This design was run with modified .lib files in place of the original ASAP7 PDK's. Gate delays, capacitances and power were changed (see the excerpt below), so these are not the results of the original ASAP7. The PDK's .lef, .gds and wire RC files are unchanged.

[src/rtl/muldiv_sequencer_if.sv]
// Issue/result bundle between the EX stage and the iterative multiply/divide unit.
// The master issues MULTU/DIVU and reads HI/LO; the slave is the sequencer itself.
interface muldiv_sequencer_if #(
  parameter int unsigned WIDTH = 32
);
  logic             Start;
  logic             Op;
  logic [WIDTH-1:0] DataA;
  logic [WIDTH-1:0] DataB;
  logic             Busy;
  logic             Done;
  logic             DivByZero;
  logic [WIDTH-1:0] Hi;
  logic [WIDTH-1:0] Lo;

  modport master (
    output Start, Op, DataA, DataB,
    input  Busy, Done, DivByZero, Hi, Lo
  );

  modport slave (
    input  Start, Op, DataA, DataB,
    output Busy, Done, DivByZero, Hi, Lo
  );
endinterface

[src/rtl/muldiv_sequencer.sv]
// Iterative unsigned MULTU/DIVU unit: one shift-add or restoring-divide step per clock,
// with HI/LO written only when an operation completes.
module muldiv_sequencer #(
  parameter int unsigned WIDTH = 32,
  parameter int unsigned CNT_W = 5
) (
  input  logic                clk,
  input  logic                rst,
  muldiv_sequencer_if.slave   mdu_io
);

  typedef enum logic [1:0] {StIdle, StRun, StDone} state_e;

  state_e               state_q, state_d;
  logic [CNT_W-1:0]     cnt_q, cnt_d;
  logic                 op_q, op_d;
  logic [2*WIDTH-1:0]   acc_q, acc_d;
  logic [WIDTH-1:0]     opb_q, opb_d;
  logic [WIDTH-1:0]     hi_q, hi_d;
  logic [WIDTH-1:0]     lo_q, lo_d;
  logic                 dbz_q, dbz_d;

  // Multiply: acc = {partial product, remaining multiplier}; opb_q holds the multiplicand.
  logic [WIDTH:0]       mul_sum;
  logic [2*WIDTH-1:0]   mul_next;

  assign mul_sum  = {1'b0, acc_q[2*WIDTH-1:WIDTH]} + {1'b0, opb_q};
  assign mul_next = acc_q[0] ? {mul_sum, acc_q[WIDTH-1:1]} : {1'b0, acc_q[2*WIDTH-1:1]};

  // Divide: acc = {remainder, quotient}. The shifted remainder can need WIDTH+1 bits,
  // so the trial subtraction carries one more bit as its sign.
  logic [WIDTH:0]       div_rem_sh;
  logic [WIDTH+1:0]     div_trial;
  logic [2*WIDTH-1:0]   div_next;

  assign div_rem_sh = acc_q[2*WIDTH-1:WIDTH-1];
  assign div_trial  = {1'b0, div_rem_sh} - {2'b00, opb_q};
  assign div_next   = div_trial[WIDTH+1] ?
                      {div_rem_sh[WIDTH-1:0], acc_q[WIDTH-2:0], 1'b0} :
                      {div_trial[WIDTH-1:0], acc_q[WIDTH-2:0], 1'b1};

  logic [2*WIDTH-1:0]   step_res;
  assign step_res = op_q ? div_next : mul_next;

  always_comb begin
    state_d = state_q;
    cnt_d   = cnt_q;
    op_d    = op_q;
    acc_d   = acc_q;
    opb_d   = opb_q;
    hi_d    = hi_q;
    lo_d    = lo_q;
    dbz_d   = dbz_q;

    unique case (state_q)
      StIdle: begin
        if (mdu_io.Start) begin
          op_d  = mdu_io.Op;
          cnt_d = CNT_W'(WIDTH - 1);
          if (mdu_io.Op) begin
            opb_d = mdu_io.DataB;
            acc_d = {{WIDTH{1'b0}}, mdu_io.DataA};
          end else begin
            opb_d = mdu_io.DataA;
            acc_d = {{WIDTH{1'b0}}, mdu_io.DataB};
          end
          if (mdu_io.Op && (mdu_io.DataB == '0)) begin
            state_d = StDone;
            hi_d    = mdu_io.DataA;
            lo_d    = '1;
            dbz_d   = 1'b1;
          end else begin
            state_d = StRun;
            dbz_d   = 1'b0;
          end
        end
      end
      StRun: begin
        acc_d = step_res;
        cnt_d = cnt_q - 1'b1;
        if (cnt_q == '0) begin
          hi_d    = step_res[2*WIDTH-1:WIDTH];
          lo_d    = step_res[WIDTH-1:0];
          state_d = StDone;
        end
      end
      StDone: begin
        dbz_d   = 1'b0;
        state_d = StIdle;
      end
      default: state_d = StIdle;
    endcase
  end

  always_ff @(posedge clk or posedge rst) begin
    if (rst) begin
      state_q <= StIdle;
      cnt_q   <= '0;
      op_q    <= 1'b0;
      acc_q   <= '0;
      opb_q   <= '0;
      hi_q    <= '0;
      lo_q    <= '0;
      dbz_q   <= 1'b0;
    end else begin
      state_q <= state_d;
      cnt_q   <= cnt_d;
      op_q    <= op_d;
      acc_q   <= acc_d;
      opb_q   <= opb_d;
      hi_q    <= hi_d;
      lo_q    <= lo_d;
      dbz_q   <= dbz_d;
    end
  end

  assign mdu_io.Busy      = (state_q == StRun);
  assign mdu_io.Done      = (state_q == StDone);
  assign mdu_io.DivByZero = dbz_q;
  assign mdu_io.Hi        = hi_q;
  assign mdu_io.Lo        = lo_q;

endmodule
[src/flat_wrapper.sv]
// flat-port wrapper written by rule: the top's interface ports become plain ports
module muldiv_sequencer_flat 
#(
  parameter int unsigned WIDTH = 32,
  parameter int unsigned CNT_W = 5
)
  (clk, rst, mdu_io_Start, mdu_io_Op, mdu_io_DataA, mdu_io_DataB, mdu_io_Busy, mdu_io_Done, mdu_io_DivByZero, mdu_io_Hi, mdu_io_Lo);
  muldiv_sequencer_if #(.WIDTH(WIDTH)) mdu_io_i ();
  input  logic clk;
  input  logic rst;
  input wire logic [$bits(mdu_io_i.Start)-1:0] mdu_io_Start;
  input wire logic [$bits(mdu_io_i.Op)-1:0] mdu_io_Op;
  input wire logic [$bits(mdu_io_i.DataA)-1:0] mdu_io_DataA;
  input wire logic [$bits(mdu_io_i.DataB)-1:0] mdu_io_DataB;
  output wire logic [$bits(mdu_io_i.Busy)-1:0] mdu_io_Busy;
  output wire logic [$bits(mdu_io_i.Done)-1:0] mdu_io_Done;
  output wire logic [$bits(mdu_io_i.DivByZero)-1:0] mdu_io_DivByZero;
  output wire logic [$bits(mdu_io_i.Hi)-1:0] mdu_io_Hi;
  output wire logic [$bits(mdu_io_i.Lo)-1:0] mdu_io_Lo;
  assign mdu_io_i.Start = mdu_io_Start;
  assign mdu_io_i.Op = mdu_io_Op;
  assign mdu_io_i.DataA = mdu_io_DataA;
  assign mdu_io_i.DataB = mdu_io_DataB;
  assign mdu_io_Busy = mdu_io_i.Busy;
  assign mdu_io_Done = mdu_io_i.Done;
  assign mdu_io_DivByZero = mdu_io_i.DivByZero;
  assign mdu_io_Hi = mdu_io_i.Hi;
  assign mdu_io_Lo = mdu_io_i.Lo;
  muldiv_sequencer #(.WIDTH(WIDTH), .CNT_W(CNT_W)) u_core (.clk(clk), .rst(rst), .mdu_io(mdu_io_i));
endmodule
[config.mk]
export PLATFORM = asap7
export DESIGN_NAME = muldiv_sequencer_flat
export DESIGN_NICKNAME = d
export VERILOG_FILES = /design/src/rtl/muldiv_sequencer_if.sv /design/src/rtl/muldiv_sequencer.sv /design/src/flat_wrapper.sv
export SDC_FILE = /design/constraint.sdc
export NUM_CORES = 1
export LEC_CHECK = 0
export BUFFER_PORTS_ARGS = -buffer_cell BUFx2_ASAP7_75t_R
export CORE_ASPECT_RATIO = 0.7
export CORE_UTILIZATION = 38
export CORNER = TC
export CTS_BUF_LIST = BUFx16f_ASAP7_75t_R
export CTS_CLUSTER_DIAMETER = 15
export CTS_CLUSTER_SIZE = 28
export DETAILED_ROUTE_END_ITERATION = 8
export HOLD_SLACK_MARGIN = 2.0
export SLEW_MARGIN = 20
export SYNTH_ARGS = -nofsm -noshare
export SYNTH_HDL_FRONTEND = slang
export SYNTH_SLANG_ARGS = --single-unit
export TC_NLDM_LIB_FILES = /design/modified/asap7sc7p5t_AO_RVT_TT_nldm_211120.lib /design/modified/asap7sc7p5t_INVBUF_RVT_TT_nldm_220122.lib /design/modified/asap7sc7p5t_OA_RVT_TT_nldm_211120.lib /design/modified/asap7sc7p5t_SIMPLE_RVT_TT_nldm_211120.lib /design/modified/asap7sc7p5t_SEQ_RVT_TT_nldm_220123.lib
[constraint.sdc]
# times in ps, capacitances in fF
create_clock -name clk -period 430 [get_ports clk]
set_clock_uncertainty 15 [all_clocks]
set_input_delay 86 -clock clk [delete_from_list [all_inputs] [get_ports clk]]
set_output_delay 86 -clock clk [all_outputs]
set_load 3 [all_outputs]
[asap7_excerpts/config.mk]
# Excerpt of asap7/config.mk
# A value set with ?= is a default, which the design's own settings replace.
export DONT_USE_CELLS          = *x1p*_ASAP7* *xp*_ASAP7*
export DONT_USE_CELLS          += SDF* ICG*
export IO_PLACER_H             ?= M4
export IO_PLACER_V             ?= M5
export MIN_ROUTING_LAYER       ?= M2
export MIN_CLK_ROUTING_LAYER   ?= M4
export MAX_ROUTING_LAYER       ?= M7
[asap7_excerpts/tech.lef]
# Excerpt of asap7/lef/asap7_tech_1x_201209.lef
LAYER M2
  TYPE ROUTING ;
  DIRECTION HORIZONTAL ;
  WIDTH 0.018 ;
  PITCH 0.045 0.036 ;
END M2
LAYER M3
  TYPE ROUTING ;
  DIRECTION VERTICAL ;
  PITCH 0.036 ;
  WIDTH 0.018 ;
END M3
LAYER M4
  TYPE ROUTING ;
  DIRECTION HORIZONTAL ;
  PITCH 0.048 ;
  WIDTH 0.024 ;
END M4
LAYER M5
  TYPE ROUTING ;
  DIRECTION VERTICAL ;
  PITCH 0.048 ;
  WIDTH 0.024 ;
END M5
LAYER M6
  TYPE ROUTING ;
  DIRECTION HORIZONTAL ;
  PITCH 0.064 ;
  WIDTH 0.032 ;
END M6
LAYER M7
  TYPE ROUTING ;
  DIRECTION VERTICAL ;
  PITCH 0.064 ;
  WIDTH 0.032 ;
  TYPE ROUTING ;
  DIRECTION VERTICAL ;
END M7
# Excerpt of asap7/lef/asap7sc7p5t_28_R_1x_220121a.lef
SITE asap7sc7p5t
  CLASS CORE ;
  SIZE 0.054 BY 0.270 ;
END asap7sc7p5t
[asap7_excerpts/setRC.tcl]
# Excerpt of asap7/setRC.tcl
# Resistance in kohm and capacitance in fF, per um of wire. Final timing uses extracted values instead.
set_layer_rc -layer M2 -resistance 4.62311E-02 -capacitance 1.84542E-01
set_layer_rc -layer M3 -resistance 3.63251E-02 -capacitance 1.53955E-01
set_layer_rc -layer M4 -resistance 2.03083E-02 -capacitance 1.89434E-01
set_layer_rc -layer M5 -resistance 1.93005E-02 -capacitance 1.71593E-01
set_layer_rc -layer M6 -resistance 1.18619E-02 -capacitance 1.76146E-01
set_layer_rc -layer M7 -resistance 1.25311E-02 -capacitance 1.47030E-01
set_wire_rc -signal -resistance 3.23151E-02 -capacitance 1.73323E-01
set_wire_rc -clock -resistance 5.13971E-02 -capacitance 1.44549E-01
[asap7_excerpts/modified/cells.lib]
/* Modified .lib (not the original ASAP7 values) */
/* An excerpt, not the whole library; the values are the modified ones that the flow read. It holds,
   for a selection of cell families, the type with the most total area after synthesis (run 1). It
   also covers part of the worst setup path after layout (run 1). Some of that path's arcs have
   their delay table, with only the index points near the path's slews and loads. Where several
   tables fit an arc's edges, the slowest sets its delay; tables that set no delay on this path are
   left out. Further tables are examples, with their first few index points only. Units and nominal
   conditions, the same in each file, are given once. Everything else is left out. */
/* /design/modified/asap7sc7p5t_AO_RVT_TT_nldm_211120.lib (modified) */
library (asap7sc7p5t_AO_RVT_TT_nldm_211120) {
  delay_model : table_lookup;
  capacitive_load_unit (1,ff);
  leakage_power_unit : "1pW";
  time_unit : "1ps";
  voltage_unit : "1V";
  nom_voltage : 0.7;
  lu_table_template (delay_template_7x7_x1) {
    variable_1 : input_net_transition;
    variable_2 : total_output_net_capacitance;
  }
  power_lut_template (power_template_7x7_x1) {
    variable_1 : input_transition_time;
    variable_2 : total_output_net_capacitance;
  }
  cell (AO21x1_ASAP7_75t_R) {
    area : 0.08748;
    leakage_power () {
      value : 260.866;
    }
    pin (Y) {
      direction : output;
      function : "(A1 * A2) + (B)";
      internal_power () {
        related_pin : "B";
        when : "(!A1 * !A2)";
        rise_power (power_template_7x7_x1) {
          index_1 ("5, 10, 20");
          index_2 ("0.72, 1.44, 2.88");
          values ( \
            "0.111179, 0.115639, 0.11929", \
            "0.106603, 0.110811, 0.114596", \
            "0.10212, 0.105666, 0.110442" \
          );
        }
      }
    }
    pin (A1) {
      direction : input;
      capacitance : 0.4337;
    }
    pin (A2) {
      direction : input;
      capacitance : 0.444616;
    }
    pin (B) {
      direction : input;
      capacitance : 0.445175;
    }
  }
  cell (AO221x1_ASAP7_75t_R) {
    area : 0.1458;
    pin (Y) {
      direction : output;
      function : "(A1 * A2) + (B1 * B2) + (C)";
      timing () {
        related_pin : "C";
        timing_sense : positive_unate;
        timing_type : combinational;
        when : "(A1 * !A2 * B1 * !B2)";
        cell_fall (delay_template_7x7_x1) {
          index_1 ("5, 10");
          index_2 ("0.72, 1.44, 2.88");
          values ( \
            "27.5756, 30.9436, 36.5257", \
            "28.7399, 32.1228, 37.7197" \
          );
        }
      }
    }
    pin (A1) {
      direction : input;
      capacitance : 0.36809;
    }
    pin (A2) {
      direction : input;
      capacitance : 0.341333;
    }
    pin (B1) {
      direction : input;
      capacitance : 0.403912;
    }
    pin (B2) {
      direction : input;
      capacitance : 0.378264;
    }
    pin (C) {
      direction : input;
      capacitance : 0.375693;
    }
  }
}
/* /design/modified/asap7sc7p5t_INVBUF_RVT_TT_nldm_220122.lib (modified) */
library (asap7sc7p5t_INVBUF_RVT_TT_nldm_211120) {
  lu_table_template (delay_template_7x7_x1) {
    variable_1 : input_net_transition;
    variable_2 : total_output_net_capacitance;
  }
  cell (BUFx2_ASAP7_75t_R) {
    area : 0.0729;
    leakage_power () {
      value : 208.732;
    }
    pin (Y) {
      direction : output;
      function : "A";
    }
    pin (A) {
      direction : input;
      capacitance : 0.368653;
    }
  }
  cell (BUFx6f_ASAP7_75t_R) {
    area : 0.1458;
    pin (Y) {
      direction : output;
      function : "A";
      timing () {
        related_pin : "A";
        timing_sense : positive_unate;
        timing_type : combinational;
        cell_rise (delay_template_7x7_x1) {
          index_1 ("5, 10, 20");
          index_2 ("2.88, 5.76");
          values ( \
            "11.4573, 13.3461", \
            "12.8075, 14.6924", \
            "15.3859, 17.2631" \
          );
        }
      }
    }
    pin (A) {
      direction : input;
      capacitance : 0.82998;
    }
  }
  cell (INVx1_ASAP7_75t_R) {
    area : 0.04374;
    leakage_power () {
      value : 84.9236;
    }
    pin (Y) {
      direction : output;
      function : "!A";
      timing () {
        related_pin : "A";
        timing_sense : negative_unate;
        timing_type : combinational;
        cell_fall (delay_template_7x7_x1) {
          index_1 ("20, 40, 80");
          index_2 ("1.44, 2.88");
          values ( \
            "10.5657, 14.5373", \
            "14.0799, 19.4207", \
            "18.7371, 26.2253" \
          );
        }
      }
    }
    pin (A) {
      direction : input;
      capacitance : 0.43395;
    }
  }
}
/* /design/modified/asap7sc7p5t_OA_RVT_TT_nldm_211120.lib (modified) */
library (asap7sc7p5t_OA_RVT_TT_nldm_211120) {
  lu_table_template (delay_template_7x7_x1) {
    variable_1 : input_net_transition;
    variable_2 : total_output_net_capacitance;
  }
  cell (OA211x2_ASAP7_75t_R) {
    area : 0.11664;
    leakage_power () {
      value : 354.919;
    }
    pin (Y) {
      direction : output;
      function : "(A1 * B * C) + (A2 * B * C)";
    }
    pin (A1) {
      direction : input;
      capacitance : 0.390474;
    }
    pin (A2) {
      direction : input;
      capacitance : 0.413526;
    }
    pin (B) {
      direction : input;
      capacitance : 0.31505;
    }
    pin (C) {
      direction : input;
      capacitance : 0.323563;
    }
  }
  cell (OA31x2_ASAP7_75t_R) {
    area : 0.2187;
    pin (Y) {
      direction : output;
      function : "(A1 * B1) + (A2 * B1) + (A3 * B1)";
      timing () {
        related_pin : "A3";
        timing_sense : positive_unate;
        timing_type : combinational;
        cell_rise (delay_template_7x7_x1) {
          index_1 ("20, 40");
          index_2 ("1.44, 2.88, 5.76");
          values ( \
            "24.9867, 28.2867, 33.9076", \
            "29.8888, 33.2199, 38.8468" \
          );
        }
      }
    }
    pin (A1) {
      direction : input;
      capacitance : 0.705405;
    }
    pin (A2) {
      direction : input;
      capacitance : 0.709054;
    }
    pin (A3) {
      direction : input;
      capacitance : 0.850912;
    }
    pin (B1) {
      direction : input;
      capacitance : 0.40144;
    }
  }
}
/* /design/modified/asap7sc7p5t_SIMPLE_RVT_TT_nldm_211120.lib (modified) */
library (asap7sc7p5t_SIMPLE_RVT_TT_nldm_211120) {
  lu_table_template (delay_template_7x7_x1) {
    variable_1 : input_net_transition;
    variable_2 : total_output_net_capacitance;
  }
  power_lut_template (power_template_7x7_x1) {
    variable_1 : input_transition_time;
    variable_2 : total_output_net_capacitance;
  }
  cell (AND2x2_ASAP7_75t_R) {
    area : 0.08748;
    leakage_power () {
      value : 313.053;
    }
    pin (Y) {
      direction : output;
      function : "(A * B)";
    }
    pin (A) {
      direction : input;
      capacitance : 0.473659;
    }
    pin (B) {
      direction : input;
      capacitance : 0.515796;
    }
  }
  cell (AND3x1_ASAP7_75t_R) {
    area : 0.08748;
    pin (Y) {
      direction : output;
      function : "(A * B * C)";
      timing () {
        related_pin : "C";
        timing_sense : positive_unate;
        timing_type : combinational;
        cell_fall (delay_template_7x7_x1) {
          index_1 ("5, 10");
          index_2 ("0.72, 1.44");
          values ( \
            "14.9173, 17.5642", \
            "16.7186, 19.3563" \
          );
        }
      }
    }
    pin (A) {
      direction : input;
      capacitance : 0.57796;
    }
    pin (B) {
      direction : input;
      capacitance : 0.541955;
    }
    pin (C) {
      direction : input;
      capacitance : 0.541244;
    }
  }
  cell (FAx1_ASAP7_75t_R) {
    area : 0.20412;
    pin (CON) {
      direction : output;
      function : "(!A * !B) + (!A * !CI) + (!B * !CI)";
      timing () {
        related_pin : "B";
        timing_sense : negative_unate;
        timing_type : combinational;
        when : "(!A * CI)";
        cell_rise (delay_template_7x7_x1) {
          index_1 ("10, 20, 40");
          index_2 ("1.44, 2.88");
          values ( \
            "23.1275, 32.6066", \
            "25.7783, 35.263", \
            "31.0328, 40.5189" \
          );
        }
      }
    }
    pin (SN) {
      direction : output;
      function : "(A * B * !CI) + (A * !B * CI) + (!A * B * CI) + (!A * !B * !CI)";
    }
    pin (A) {
      direction : input;
      capacitance : 1.75388;
    }
    pin (B) {
      direction : input;
      capacitance : 1.91684;
    }
    pin (CI) {
      direction : input;
      capacitance : 1.43468;
    }
  }
  cell (MAJx2_ASAP7_75t_R) {
    area : 0.13122;
    leakage_power () {
      value : 373.618;
    }
    pin (Y) {
      direction : output;
      function : "(A * B) + (A * C) + (B * C)";
    }
    pin (A) {
      direction : input;
      capacitance : 0.573713;
    }
    pin (B) {
      direction : input;
      capacitance : 1.0826;
    }
    pin (C) {
      direction : input;
      capacitance : 0.92065;
    }
  }
  cell (NAND2x1_ASAP7_75t_R) {
    area : 0.08748;
    leakage_power () {
      value : 231.738;
    }
    pin (Y) {
      direction : output;
      function : "(!A) + (!B)";
      timing () {
        related_pin : "A";
        timing_sense : negative_unate;
        timing_type : combinational;
        cell_rise (delay_template_7x7_x1) {
          index_1 ("5, 10, 20");
          index_2 ("0.72, 1.44");
          values ( \
            "7.57528, 9.73915", \
            "8.82752, 11.0624", \
            "11.498, 13.6908" \
          );
        }
      }
    }
    pin (A) {
      direction : input;
      capacitance : 0.891165;
    }
    pin (B) {
      direction : input;
      capacitance : 0.891298;
    }
  }
  cell (NOR2x1_ASAP7_75t_R) {
    area : 0.08748;
    leakage_power () {
      value : 107.502;
    }
    pin (Y) {
      direction : output;
      function : "(!A * !B)";
      timing () {
        related_pin : "B";
        timing_sense : negative_unate;
        timing_type : combinational;
        cell_fall (delay_template_7x7_x1) {
          index_1 ("20, 40, 80");
          index_2 ("1.44, 2.88");
          values ( \
            "10.3839, 13.9069", \
            "13.7021, 18.343", \
            "18.1723, 24.5731" \
          );
        }
      }
    }
    pin (A) {
      direction : input;
      capacitance : 0.89121;
    }
    pin (B) {
      direction : input;
      capacitance : 0.90529;
    }
  }
  cell (OR2x2_ASAP7_75t_R) {
    area : 0.08748;
    leakage_power () {
      value : 283.852;
    }
    pin (Y) {
      direction : output;
      function : "(A) + (B)";
      timing () {
        related_pin : "A";
        timing_sense : positive_unate;
        timing_type : combinational;
        cell_rise (delay_template_7x7_x1) {
          index_1 ("5, 10, 20");
          index_2 ("1.44, 2.88");
          values ( \
            "13.0831, 15.4687", \
            "14.3305, 16.7274", \
            "16.7117, 19.0776" \
          );
        }
      }
    }
    pin (A) {
      direction : input;
      capacitance : 0.390172;
    }
    pin (B) {
      direction : input;
      capacitance : 0.400988;
    }
  }
  cell (TIEHIx1_ASAP7_75t_R) {
    area : 0.04374;
    leakage_power () {
      value : 2.49021;
    }
    pin (H) {
      direction : output;
      function : "1";
    }
  }
  cell (XNOR2x2_ASAP7_75t_R) {
    area : 0.16038;
    leakage_power () {
      value : 487.266;
    }
    pin (Y) {
      direction : output;
      function : "(A * B) + (!A * !B)";
      timing () {
        related_pin : "B";
        timing_sense : negative_unate;
        timing_type : combinational;
        when : "!A";
        cell_fall (delay_template_7x7_x1) {
          index_1 ("10, 20");
          index_2 ("1.44, 2.88");
          values ( \
            "26.3537, 29.0329", \
            "28.2963, 30.9934" \
          );
        }
      }
      internal_power () {
        related_pin : "B";
        when : "!A";
        rise_power (power_template_7x7_x1) {
          index_1 ("5, 10, 20");
          index_2 ("1.44, 2.88");
          values ( \
            "0.553351, 0.562208", \
            "0.548877, 0.557367", \
            "0.542289, 0.550779" \
          );
        }
      }
    }
    pin (A) {
      direction : input;
      capacitance : 0.836483;
    }
    pin (B) {
      direction : input;
      capacitance : 0.808699;
    }
  }
}
/* /design/modified/asap7sc7p5t_SEQ_RVT_TT_nldm_220123.lib (modified) */
library (asap7sc7p5t_SEQ_RVT_TT_nldm_220123) {
  lu_table_template (delay_template_7x7) {
    variable_1 : input_net_transition;
    variable_2 : total_output_net_capacitance;
  }
  power_lut_template (passive_power_template_7x1) {
    variable_1 : input_transition_time;
  }
  cell (DFFASRHQNx1_ASAP7_75t_R) {
    area : 0.37908;
    leakage_power () {
      value : 640.592;
    }
    pin (QN) {
      direction : output;
      function : "IQN";
      timing () {
        related_pin : "CLK";
        timing_sense : non_unate;
        timing_type : rising_edge;
        cell_rise (delay_template_7x7) {
          index_1 ("5, 10, 20");
          index_2 ("1.44, 2.88, 5.76");
          values ( \
            "43.4839, 50.0512, 60.9137", \
            "44.8106, 51.3824, 62.2456", \
            "47.4076, 53.9723, 64.8317" \
          );
        }
      }
    }
    pin (CLK) {
      direction : input;
      capacitance : 0.347174;
      internal_power () {
        when : "(!D * !RESETN * !SETN * !QN)";
        rise_power (passive_power_template_7x1) {
          index_1 ("5, 10, 20");
          values ( \
            "0.213611, 0.211286, 0.207382" \
          );
        }
      }
    }
    pin (D) {
      direction : input;
      capacitance : 0.421259;
    }
    pin (RESETN) {
      direction : input;
      capacitance : 0.554842;
    }
    pin (SETN) {
      direction : input;
      capacitance : 0.809588;
    }
    ff (IQN,IQNN) {
      clear : "!SETN";
      clocked_on : "CLK";
      next_state : "!D";
      preset : "!RESETN";
    }
  }
}
# results with the modified .lib
Yosys cells after proc, flatten, opt, wreduce, memory -nomap -nowiden
Index checks and enable logic that the tools add are counted.
Widths: inputs -> output; s select.

word-level totals
  register bits = 169
  input bits = 68
  output and inout port bits = 67
  word-level logic and storage cells = 51

cells by class
  add/subtract/negate cells = 3
  eq/ne operators = 5
  multiplexer cells = 24
  reductions and logical operators = 11

operator list
  operator             count
  $mux 32              8
  $mux 64              4
  $pmux 32 s2          2
  $pmux 64 s2          1
  $sub 33x32->34       1
  $add 32x32->33       1
  $logic_not 32->1     1
  $pmux 5 s2           1
  $reduce_and 2->1     4
  $mux 2               3
  $logic_not 5->1      1
  $mux 5               1
  $sub 5x1->5 const B  1
  $ne 2x1->1 const B   2
  $pmux 2 s2           1
  $reduce_and 4->1     1
  $reduce_bool 2->1    2
  $eq 2x1->1 const B   1
  $eq 2x2->1 const B   1
  $logic_not 2->1      1
  $mux 1               2
  $ne 2x2->1 const B   1
  $pmux 1 s2           1
  $logic_and 1x1->1    1

Depth between registers and ports, before layout
Gate-level depths: netlist (run 1).

  depth after elaboration = 5
  gate-level depth with buffers = 17
  depth with buffers taken out = 15

Worst setup path after synthesis (run 1)
No wires, ideal clock.

  path kind = reg-to-reg
  from = reg u_core.opb_q[1]
  to = reg u_core.hi_q[28], in the netlist u_core.mdu_io.Hi[28]
  setup time = 19.1 ps
  arrival = 378.4 ps
  required time = 395.9 ps
  path slack = 17.5 ps
  cell stages (with the launch flop) = 16
  path buffers = 0
  period minus slack after synthesis = 412.5 ps
  cell sequence = DFFASRHQNx1 > INVx1 > FAx1 > INVx1 > FAx1 > MAJx2 > MAJx2 > OA21x2 > OA31x2 > OA211x2 > OA21x2 > XOR2x2 > AND2x2 > XNOR2x2 > OA211x2 > AOI22x1

on the way
  cells in the longest elaborated chain, start to end = 5
  elaborated cells on any way between the ends = 7
  classes of those cells = add/sub: 2; mux: 5

ends and longest elaborated chain
  item                                                     line                                            text
  start: declaration                                       muldiv_sequencer.sv:18                          logic [WIDTH-1:0] opb_q, opb_d;
  start signal: assignment                                 muldiv_sequencer.sv:110                         opb_q <= opb_d;
  $sub 33x32->34 / $add 32x32->33 (equally long branches)  muldiv_sequencer.sv:37, muldiv_sequencer.sv:27
  $mux 64 (on tied branches)                               muldiv_sequencer.sv:38, muldiv_sequencer.sv:28
  $mux 64 (*)                                              muldiv_sequencer.sv:43                          assign step_res = op_q ? div_next : mul_next;
  $mux 32 (*)                                              muldiv_sequencer.sv:81                          if (cnt_q == '0) begin
  $pmux 32 s2 (*)                                          muldiv_sequencer.sv:55                          unique case (state_q)
  end signal: assignment                                   muldiv_sequencer.sv:111                         hi_q <= hi_d;
  end: declaration                                         muldiv_sequencer.sv:19                          logic [WIDTH-1:0] hi_q, hi_d;

Every way passes the cells marked *; elsewhere a longest branch is shown, timed or not. The select of a mux whose other input is x is not followed.
A chain may end at the register's enable or synchronous reset.

Final worst setup path (run 1)
  from = reg u_core.acc_q[32]
  to = reg u_core.acc_q[62]

on the way
  cells in the longest elaborated chain, start to end = 4
  elaborated cells on any way between the ends = 6
  classes of those cells = add/sub: 2; mux: 4

ends and longest elaborated chain
  item                                                     line                                            text
  start: declaration                                       muldiv_sequencer.sv:17                          logic [2*WIDTH-1:0] acc_q, acc_d;
  start signal: assignment                                 muldiv_sequencer.sv:100                         acc_q <= '0;
  start signal: assignment                                 muldiv_sequencer.sv:109                         acc_q <= acc_d;
  $sub 33x32->34 / $add 32x32->33 (equally long branches)  muldiv_sequencer.sv:37, muldiv_sequencer.sv:27
  $mux 64 (on tied branches)                               muldiv_sequencer.sv:38, muldiv_sequencer.sv:28
  $mux 64 (*)                                              muldiv_sequencer.sv:43
  $pmux 64 s2 (*)                                          muldiv_sequencer.sv:55

Every way passes the cells marked *; elsewhere a longest branch is shown, timed or not.

Cells and area after synthesis (run 1), for the excerpt's cell types
cells by type
  library cell      count  area of all instances (sq um)
  DFFASRHQNx1       169    64.065
  XNOR2x2           105    16.840
  AO21x1            185    16.184
  AND2x2            147    12.860
  OA211x2           99     11.547
  BUFx2             143    10.425
  NAND2x1           118    10.323
  INVx1             204    8.923
  OR2x2             72     6.299
  MAJx2             41     5.380
  AND3x1            42     3.674
  OA31x2            11     2.406
  AO221x1           16     2.333
  NOR2x1            17     1.487
  FAx1              3      0.612
  BUFx6f            1      0.146
  TIEHIx1           1      0.044
  other types (30)  429    51.672
  all cells         1803   225.217

Worst setup path after layout (run 1), arc by arc
Loads are pin plus wire capacitance. Wire resistance can move a delay away from a plain table lookup.

launch
  path kind = reg-to-reg
  launch clock arrival = 42.3 ps

arc by arc
  library cell  timing arc  edges         input wire delay (ps)  input transition (ps)  fanout  load capacitance (fF)  arc delay (ps)
  DFFASRHQNx1   CLK to QN   rise to rise  0.0                    8.1                    4       3.50                   53.1
  NOR2x1        B to Y      rise to fall  0.2                    35.0                   1       1.81                   14.0
  FAx1          A to CON    fall to rise  0.0                    14.9                   2       1.57                   24.2
  INVx1         A to Y      rise to fall  0.1                    38.6                   1       1.96                   15.7
  FAx1          B to CON    fall to rise  0.1                    18.0                   2       1.51                   25.7
  MAJx2         A to Y      rise to rise  0.1                    38.7                   1       1.07                   25.8
  MAJx2         A to Y      rise to rise  0.1                    9.7                    3       2.15                   21.0
  OA21x2        A2 to Y     rise to rise  0.1                    13.2                   4       4.33                   24.8
  OA31x2        A3 to Y     rise to rise  1.5                    22.4                   2       1.50                   25.7
  OA211x2       A2 to Y     rise to rise  0.2                    11.7                   2       2.33                   25.4
  BUFx6f        A to Y      rise to rise  0.4                    15.7                   2       1.83                   13.5
  OA31x2        A2 to Y     rise to rise  0.2                    5.6                    1       1.56                   22.4
  XNOR2x1       B to Y      rise to rise  0.2                    11.9                   1       0.55                   15.1
  AND2x2        B to Y      rise to rise  0.0                    11.5                   1       1.01                   20.0
  XNOR2x2       B to Y      rise to fall  0.1                    10.0                   2       1.25                   26.0
  AND3x1        C to Y      fall to fall  0.1                    8.8                    1       0.58                   15.8
  AO221x1       C to Y      fall to fall  0.1                    8.8                    1       0.49                   27.4

end of the path
  arrival = 441.5 ps
  required time = 449.7 ps
  path slack = 8.2 ps

# results with the modified .lib
==> results of run 1 <==
==> metal layers <==
metal	up-vias	GRT usage [%]
M5	0	1.42
M3	1259	20.1
M6	0	0
M7	-	0
M2	10179	26.9
M4	124	2.94
M1	6417	-
==> what timing repair did <==
item                       4_1_cts  5_1_grt
resized for setup                0        0
setup endpoints to repair        0        2
setup buffers                    0        2
==> logic make-up after synthesis <==
kind of cell               Yosys count  share of synthesized area (%)
xor gates and xnor gates           141                           10.1
other                                1                         0.0194
and+or+nand+nor                    485                           19.2
DFF                                169                           28.4
adders and majority gates           44                           2.66
AOI/OAI and AO/OA                  592                           29.9
buffers and inverters              371                           9.63
==> sequential cells by signal (all words and copies together), names as in the netlist <==
| name | count |
|---|---|
| u_core.cnt_q | 5 |
| u_core.opb_q | 32 |
| u_core.state_q | 2 |
| u_core.op_q | 1 |
| u_core.mdu_io.Hi | 32 |
| u_core.mdu_io.DivByZero | 1 |
| u_core.acc_q | 64 |
| u_core.mdu_io.Lo | 32 |
==> cell usage in the layout (no fill, tap or decap), types with 3 or more instances in the layout <==
cell type,count
AO32x1,20
OA22x2,21
AOI21x1,45
INVx5,3
INVx3,8
NOR2x1,17
OR5x1,5
AO221x1,16
OR3x1,50
AO211x2,4
BUFx2,134
XOR2x2,31
NAND2x1,118
INVx1,203
AND3x1,42
DFFASRHQNx1,169
BUFx6f,80
OA21x2,86
AO22x1,8
OA31x2,11
MAJx2,41
OA211x2,99
XNOR2x1,5
AO21x1,185
OAI22x1,18
OR2x2,72
INVx2,7
OAI21x1,48
BUFx16f,17
AOI22x1,11
FAx1,3
OR4x1,22
AND4x1,6
XNOR2x2,105
TIEHIx1,169
AOI211x1,11
AND2x2,147
AO31x2,3
==> worst max-delay path by stage <==
stage	from	to	slack (ps)	depth (start not counted)
floorplan	u_core.opb_q[1]	u_core.mdu_io.Hi[28]	18	15
global placement	u_core.acc_q[32]	u_core.mdu_io.Hi[28]	12	15
detailed placement	u_core.acc_q[32]	u_core.mdu_io.Hi[28]	11	15
CTS	u_core.acc_q[32]	u_core.acc_q[62]	5	16
global route	u_core.acc_q[32]	u_core.acc_q[62]	-2	16
finish	u_core.acc_q[32]	u_core.acc_q[62]	8	16
==> per-stage QoR <==
step	cell area (sq um)	instances	setup slack, ps
after CTS	253	2241	5.05
final	254	2243	8.20
after global routing	254	2243	-2.46
after floorplan	233	1971	17.5
after detailed placement	247	2209	11.1
after global placement	247	2209	11.5
==> Yosys cell counts, types with 2 or more instances <==
cell         number  area, sq um
DFFASRHQNx1     169         64.1
OR2x2            72         6.30
XNOR2x2         105         16.8
XNOR2x1           5        0.875
MAJx2            41         5.38
AND4x1            6        0.612
AND2x2          147         12.9
OR3x1            50         4.37
AND3x1           42         3.67
AO211x2           4        0.933
OA211x2          99         11.5
OR5x1             5        0.583
XOR2x2           31         4.97
BUFx2           143         10.4
AO21x1          185         16.2
AO22x1            8         1.05
AO221x1          16         2.33
OA21x2           86         8.78
FAx1              3        0.612
INVx1           204         8.92
AOI211x1         11         1.92
NOR2x1           17         1.49
AND2x4            2        0.292
BUFx3            15         1.31
AO32x1           20         2.33
NOR3x1            2        0.321
AOI21x1          45         5.25
AO31x2            3        0.700
AOI221x1          2        0.408
OA22x2           21         3.06
OA31x2           11         2.41
OR4x1            22         2.25
BUFx4f            2        0.233
AOI22x1          11         1.60
NAND2x1         118         10.3
OAI22x1          18         2.62
INVx2             4        0.233
OA222x2           2        0.350
OAI21x1          48         5.60
==> critical path: stages, from the launching register on <==
cell         delay, ps
DFFASRHQNx1         53
NOR2x1              14
FAx1                24
INVx1               16
FAx1                26
MAJx2               26
MAJx2               21
OA21x2              25
OA31x2              26
OA211x2             25
BUFx6f              14
OA31x2              22
XNOR2x1             15
AND2x2              20
XNOR2x2             26
AND3x1              16
AO221x1             27
==> power breakdown <==
| group | internal, uW | total, uW | leakage, uW | switching, uW |
|---|---|---|---|---|
| combinational | 1900 | 3510 | 0.317 | 1610 |
| clock | 336 | 504 | 0.0154 | 168 |
| sequential | 622 | 813 | 0.0676 | 191 |
==> final cells by class <==
class,count,share of cell area [%]
tap,188,2.16
timing repair buffer,214,8.45
clock buffer,17,2.15
clock inverter,15,0.454
inverter,209,3.69
multi-input combinational,1262,54.9
tie,169,2.91
sequential,169,25.2
==> metrics.yaml, run 1 <==
status: "finished clean"
drt_wl_total_microns: 6200
r2r_slack_ps: 8
cp_data_arrival_time_ps: 442
die_y_microns: 22.4
final_max_slew_viol_count: 0
critPathKind: "register to register"
syn_area_sq_um: 225
finalPower_uw: 4830
core-area_sq_um: 588
synth_cell_types: 47
antenna_cells: 0
regArea_sq_um: 64.1
m2_length_microns: 2520
synth_top_flop_cell: "DFFASRHQNx1"
drive_gt1_share_pct: 42.7
top_layer: "M5"
r2r_end: "u_core.acc_q[62]"
placementRows: 75
max_slew.worst_pin.slew_ps: 196
period_share_pct: 98.1
ir_drop_mv: 7.58
grt_overflow: 0
post_drt_wl_per_cell_microns: 2.76
vias: 17979
dr.first_iter.drc_count: 416
yosys_warnings: 1
synth-seq-cells: 169
h-tree-depth: 4
drc_errors: 0
vias_per_cell: 8.02
p_per_area_mw_per_mm2: 19000
clkTransAtPathRegs_ps: 8
yosysSeqAreaShare_pct: 28.4
wl_m4_microns: 710
cts_tree: "done"
grt_usage_pct: 10.5
rsz0062_at_grt: "true"
numClockSinks: 169
ant_nets: 0
hold_path_class: "register to register"
clockRootBuffer: "BUFx16f"
gp_congestion: 0.616
grt_max_degree: 97
cp_max_fo: 4
hold_ws_ps: 26.1
grt_pass1_wl_microns: 9170
endpoint_kind: "register"
clk_path_buf_depth: 2
wl_m3_microns: 2860
fillers: 2910
numPortBuffers: 134
crit_required_ps: 450
max_slew_margin_pct: 38.9
grt_pass1_vias: 15736
setup_violations: 0
hold_start: "u_core.mdu_io.Hi[15]"
syn_avg_cell_area_sq_um: 0.125
worstHoldEndpoint: "u_core.mdu_io.Hi[15]"
numCtsBuffers: 17
initial_core_util_pct: 38.3
period_minus_slack_ps: 422
dieWidth_microns: 31.1
final_nets: 2113
hold_buffers: 0
dr.pass1.iters: 4
min_path_cells: 1
rr_worst_depth: 16
maxCapViolCount: 0
finalSetupTns_ps: 0
final_util_pct: 43.1
netlist_instances: 1803
clock.fmax_mhz: 2370
crit_path_start_kind: "register"
area_growth_pct: 12.7
clk_latency_ps: 44
hpwl_microns: 4690
hold_violations: 0
ios: 135
die-area_sq_um: 696
ys_async_sr_fraction_pct: 100
reg2reg_from: "u_core.acc_q[32]"
leakagePower_uw: 0.400
multi_input_area_sq_um: 139
(Power assumes the default switching activity.)
==> run 2: changes to the inputs <==
--- a/config.mk
+++ b/config.mk
@@ -5,6 +5,7 @@
 export SDC_FILE = /design/constraint.sdc
 export NUM_CORES = 1
 export LEC_CHECK = 0
+export ABC_AREA = 1
 export BUFFER_PORTS_ARGS = -buffer_cell BUFx2_ASAP7_75t_R
 export CORE_ASPECT_RATIO = 0.7
 export CORE_UTILIZATION = 38
# results with the modified .lib
==> metrics.yaml, run 2 <==
period_share_pct: 82.8
vias: 19126
drc_errors: 0
vias_per_cell: 7.55
postCtsSetupRepairBufs: 0
clockRootBuffer: "BUFx16f"
syn_area_sq_um: 248
m2_length_microns: 2800
max_slew.worst_pin.slew_ps: 236
synth.area.top_cells: "DFFASRHQNx1 26%, NOR2x1 14%, OAI21x1 10%"
dr.first_iter.drc_count: 259
cts_tree: "done"
finalSetupTns_ps: 0
status: "finished clean"
clk_latency_ps: 47
max_slew_margin_pct: 26.1
combPwrFrac_pct: 73.4
ant_nets: 0
netlist_instances: 2146
regMostFlops: "u_core.acc_q"
cp_data_arrival_time_ps: 368
post_drt_wl_per_cell_microns: 2.64
die-area_sq_um: 761
endpoint_kind: "register"
hpwl_microns: 5310
intPower_uw: 2650
critPathKind: "register to register"
final_cell_mix: "409 x NOR2x1, 318 x INVx1, 212 x OAI21x1"
p_per_area_mw_per_mm2: 20100
clock.fmax_mhz: 2810
numClockSinks: 169
hold_violations: 0
cp_max_fo: 7
leakagePower_uw: 0.353
numCtsBuffers: 17
yosysTopAreaCell: "DFFASRHQNx1"
final_nets: 2396
ios: 135
p_sw_share_pct: 50.6
crit_path_start_kind: "register"
hold_buffers: 0
ys_async_sr_fraction_pct: 100
antenna_cells: 0
area_growth_pct: 7.39
final_common_cell: "NOR2x1"
syn_avg_cell_area_sq_um: 0.116
rr_worst_depth: 12
rsz0062_at_grt: "false"
placementRows: 78
r2r_slack_ps: 74
numPortBuffers: 134
grt_max_degree: 93
dieWidth_microns: 32.5
p_switching_uw: 2710
synth_cell_types: 35
dr.pass1.iters: 4
maxCapViolCount: 0
die_y_microns: 23.4
grt_overflow: 0
grt_pass1_wl_microns: 9960
ir_drop_mv: 5.99
cts_resized: 0
period_minus_slack_ps: 356
clkPwrFrac_pct: 9.4
crit_required_ps: 442
r2r_end: "u_core.mdu_io.Hi[18]"
yosys-top-cells-count: "409 x NOR2x1, 319 x INVx1, 212 x OAI21x1, 174 x NAND2x1, 169 x DFFASRHQNx1"
reg2reg_from: "u_core.acc_q[32]"
gp_congestion: 0.625
setup_violations: 0
wl_m3_microns: 2940
pwr-share-seq_pct: 17.2
drt_wl_total_microns: 6690
largest_reg_flops: 64
clkTransAtPathRegs_ps: 12
grt_pass1_vias: 16743
hold_ws_ps: 32.0
h-tree-depth: 4
hold_path_class: "input port to asynchronous set/reset pin"
final_max_slew_viol_count: 0
yosys_warnings: 1
clk_path_buf_depth: 2
core-area_sq_um: 643
drive_gt1_share_pct: 19.3
crit_path_start: "u_core.acc_q[32]"
grt_usage_pct: 10.4
yosysTopAreaCellShare_pct: 25.8
setup.worst_path.end: "u_core.mdu_io.Hi[18]"
synth_most_common_cell: "NOR2x1"
synth-seq-cells: 169
initial_core_util_pct: 38.6
yosysSeqAreaShare_pct: 25.8
wl_m4_microns: 813
synth_top_flop_cell: "DFFASRHQNx1"
run 2: cell types whose count changed after synthesis, sizes merged, moves of 22 or more:
cell | previous run | this run
OA21 | 86 | 64
XOR2 | 31 | 68
AOI21 | 45 | 164
NOR2 | 17 | 415
NAND2 | 118 | 181
OAI21 | 48 | 212
MAJ | 41 | 3
AO21 | 185 | 151
AND3 | 42 | 2
OA211 | 99 | 33
INV | 209 | 333
OR2 | 72 | 6
AND2 | 149 | 36
XNOR2 | 110 | 40
run 2: worst min-delay path by stage:
stage                               start              endpoint  slack, ps  cells after the start
final                                 rst       u_core.cnt_q[2]         32                      2
after global routing                  rst       u_core.cnt_q[2]         34                      2
after CTS                             rst  u_core.mdu_io.Lo[25]         31                      2
after detailed placement  u_core.acc_q[1]       u_core.acc_q[1]         32                      1
after global placement    u_core.acc_q[1]       u_core.acc_q[1]         32                      1
after floorplan           u_core.acc_q[1]       u_core.acc_q[1]         29                      1
run 2: cell type report:
type	instances	area, sq um
timing repair buffer	158	13.3
multi-input combinational	1477	155
fill	3313	376
inverter	333	14.8
sequential	169	64.1
clock buffer	17	5.45
clock inverter	14	1.09
tie	169	7.39
tap	196	5.72
run 2: metal layers:
metal	GRT usage (%)	up-vias	share of wire, %
M7	0	-	0
M6	0	0	0
M5	1.60	0	2.0
M4	3.50	124	12
M3	19.0	1300	44
M2	27.0	10790	42
M1	-	6912	-
run 2: kinds of logic (layout without fill, tap and decap cells):
group	Yosys count	after routing	share of synthesized area (%)
AND/OR/NAND/NOR	708	708	26.0
flip-flops	169	169	25.8
XOR/XNOR	108	108	7.07
other	1	169	0.0176
buffers and inverters	499	522	11.8
AO/OA/AOI/OAI	655	655	28.8
adder cells (fa/ha/maj)	6	6	0.405
run 2: through the flow:
step | setup slack (ps) | std cells | utilization [%] | power (uW) | cell area, sq um
after floorplan | 57.2 | 2314 | - | 4410 | 255
after global placement | 76.3 | 2502 | 40.5 | 4800 | 260
after detailed placement | 73.9 | 2502 | 40.5 | 4820 | 260
after CTS | 75.9 | 2533 | 41.5 | 5340 | 266
after global routing | 58.6 | 2533 | 41.5 | 5580 | 266
final | 73.9 | 2533 | 41.5 | 5360 | 266
run 2: worst max-delay path: stages, from the launching register on:
cell and delay, ps:
DFFASRHQNx1 68, NOR2x1 19, FAx1 31, INVx1 22, FAx1 38, NOR3x1 30, OAI21x1 22, NAND2x1 15
AOI21x1 14, XOR2x2 21, AOI21x1 11, OAI21x1 17, AOI21x1 16
run 2: power by group through the flow:
stage               clock [uW]  combinational, uW  sequential, uW
floorplan                    0               3640             763
global placement             0               3880             921
detailed placement           0               3900             925
CTS                        507               3910             922
global route               521               4110             942
finish                     504               3930             922
==> run 3: changes to the inputs <==
==> constraint.sdc (replaced) <==
# times in ps, capacitances in fF
create_clock -name clk -period 330 [get_ports clk]
set_clock_uncertainty 15 [all_clocks]
set_input_delay 66 -clock clk [delete_from_list [all_inputs] [get_ports clk]]
set_output_delay 66 -clock clk [all_outputs]
set_load 3 [all_outputs]
# results with the modified .lib
==> metrics.yaml, run 3 (synthesized netlist as in run 2, its figures left out) <==
status: "finished clean"
placementRows: 78
wl_m3_microns: 2930
period_share_pct: 96.3
drt_wl_total_microns: 6780
grt_pass1_vias: 17049
vias: 19553
post_drt_wl_per_cell_microns: 2.64
crit_path_start_kind: "register"
leakagePower_uw: 0.367
largest_reg_flops: 64
r2r_end: "u_core.mdu_io.Hi[27]"
regArea_sq_um: 64.1
final_max_slew_viol_count: 0
vias_per_cell: 7.61
hold_violations: 0
hold_path_class: "input port to asynchronous set/reset pin"
numPortBuffers: 134
drive_gt1_share_pct: 20.5
final_nets: 2432
clk_latency_ps: 45
clock.fmax_mhz: 3150
ant_nets: 0
fillers: 3253
initial_core_util_pct: 38.6
die_y_microns: 23.4
max_slew_margin_pct: 52.7
numClockSinks: 169
final_common_cell: "NOR2x1"
clkTransAtPathRegs_ps: 10
clockRootBuffer: "BUFx16f"
m2_length_microns: 2820
grt_pass1_wl_microns: 10100
endpoint_kind: "register"
rr_worst_depth: 11
antenna_cells: 0
drc_errors: 0
hold_ws_ps: 20.4
period_minus_slack_ps: 318
grt_max_degree: 68
finalPower_uw: 7150
cts_tree: "done"
post-place-ws_ps: 11.5
grt_usage_pct: 10.6
wl_m4_microns: 880
multi_input_area_sq_um: 155
hold_buffers: 0
dieWidth_microns: 32.5
grt_overflow: 0
reg2reg_from: "u_core.acc_q[39]"
setup_violations: 0
fin_ws_ps: 12.3
maxCapViolCount: 0
rsz0062_at_grt: "false"
final_cell_mix: "409 x NOR2x1, 318 x INVx1, 212 x OAI21x1"
crit_path_start: "u_core.acc_q[39]"
gp_congestion: 0.636
dr.first_iter.drc_count: 278
ir_drop_mv: 9.41
finalSetupTns_ps: 0
h-tree-depth: 4
r2r_slack_ps: 12
dr.pass1.iters: 4
postCtsSetupRepairBufs: 0
core-area_sq_um: 643
area_growth_pct: 9.49
cp_max_fo: 18
ios: 135
numCtsBuffers: 17
crit_required_ps: 341
p_per_area_mw_per_mm2: 26300
die-area_sq_um: 761
clk_path_buf_depth: 2
cp_data_arrival_time_ps: 328
max_slew.worst_pin.slew_ps: 151
hpwl_microns: 5320
critPathKind: "register to register"
regMostFlops: "u_core.acc_q"
cts_resized: 0
[run 3: cell count changes in the layout (fill, tap and decap cells not counted)]
cell	before	now
BUFx6f	24	60
INVx3	8	7
INVx4	3	2
INVx6	2	3
[run 3: report_power, final]
part	leakage (uW)	internal, uW	switching [uW]
Clock	0.0153	436	222
Sequential	0.0655	843	276
Combinational	0.286	2310	3060
[run 3: worst max path at each step]
stage                      endpoint  cells after the start
2_1_floorplan  u_core.mdu_io.Hi[18]                     13
3_3_place_gp       u_core.acc_q[54]                     12
3_5_place_dp   u_core.mdu_io.Hi[22]                     12
4_1_cts        u_core.mdu_io.Hi[22]                     12
5_1_grt        u_core.mdu_io.Hi[27]                     11
6_report       u_core.mdu_io.Hi[27]                     11
[run 3: cell type report]
class | count | area share [%]
Clock inverter | 13 | 0.386
Inverter | 333 | 5.46
Tie cell | 169 | 2.72
Sequential cell | 169 | 23.6
Multi-Input combinational cell | 1477 | 56.9
Clock buffer | 17 | 2.01
Tap cell | 196 | 2.10
Timing Repair Buffer | 194 | 6.82
[run 3: worst max-delay path: stages (launching register included)]
cell and delay [ps]:
DFFASRHQNx1 64, XNOR2x1 29, AOI21x1 23, OAI21x1 23, AOI21x1 27, OAI21x1 12, AOI21x1 16, BUFx6f 20
NOR2x1 18, NOR2x1 10, OAI21x1 11, AOI21x1 15
[run 3: metal layers]
layer | track usage [%] | vias to the layer above | part of all wire [%]
M1 | - | 6987 | -
M2 | 27.7 | 11007 | 42
M3 | 18.9 | 1411 | 43
M4 | 3.61 | 142 | 13
M5 | 1.67 | 6 | 2.0
M6 | 0 | 0 | 0.074
M7 | 0 | - | 0
[run 3: per-stage QoR]
stage          instance area [sq um]  util [%]  instances
5_1_grt                          272      42.3       2568
3_3_place_gp                     265      41.2       2537
2_1_floorplan                    256         -       2314
3_5_place_dp                     265      41.2       2537
4_1_cts                          272      42.3       2567
6_report                         272      42.3       2568
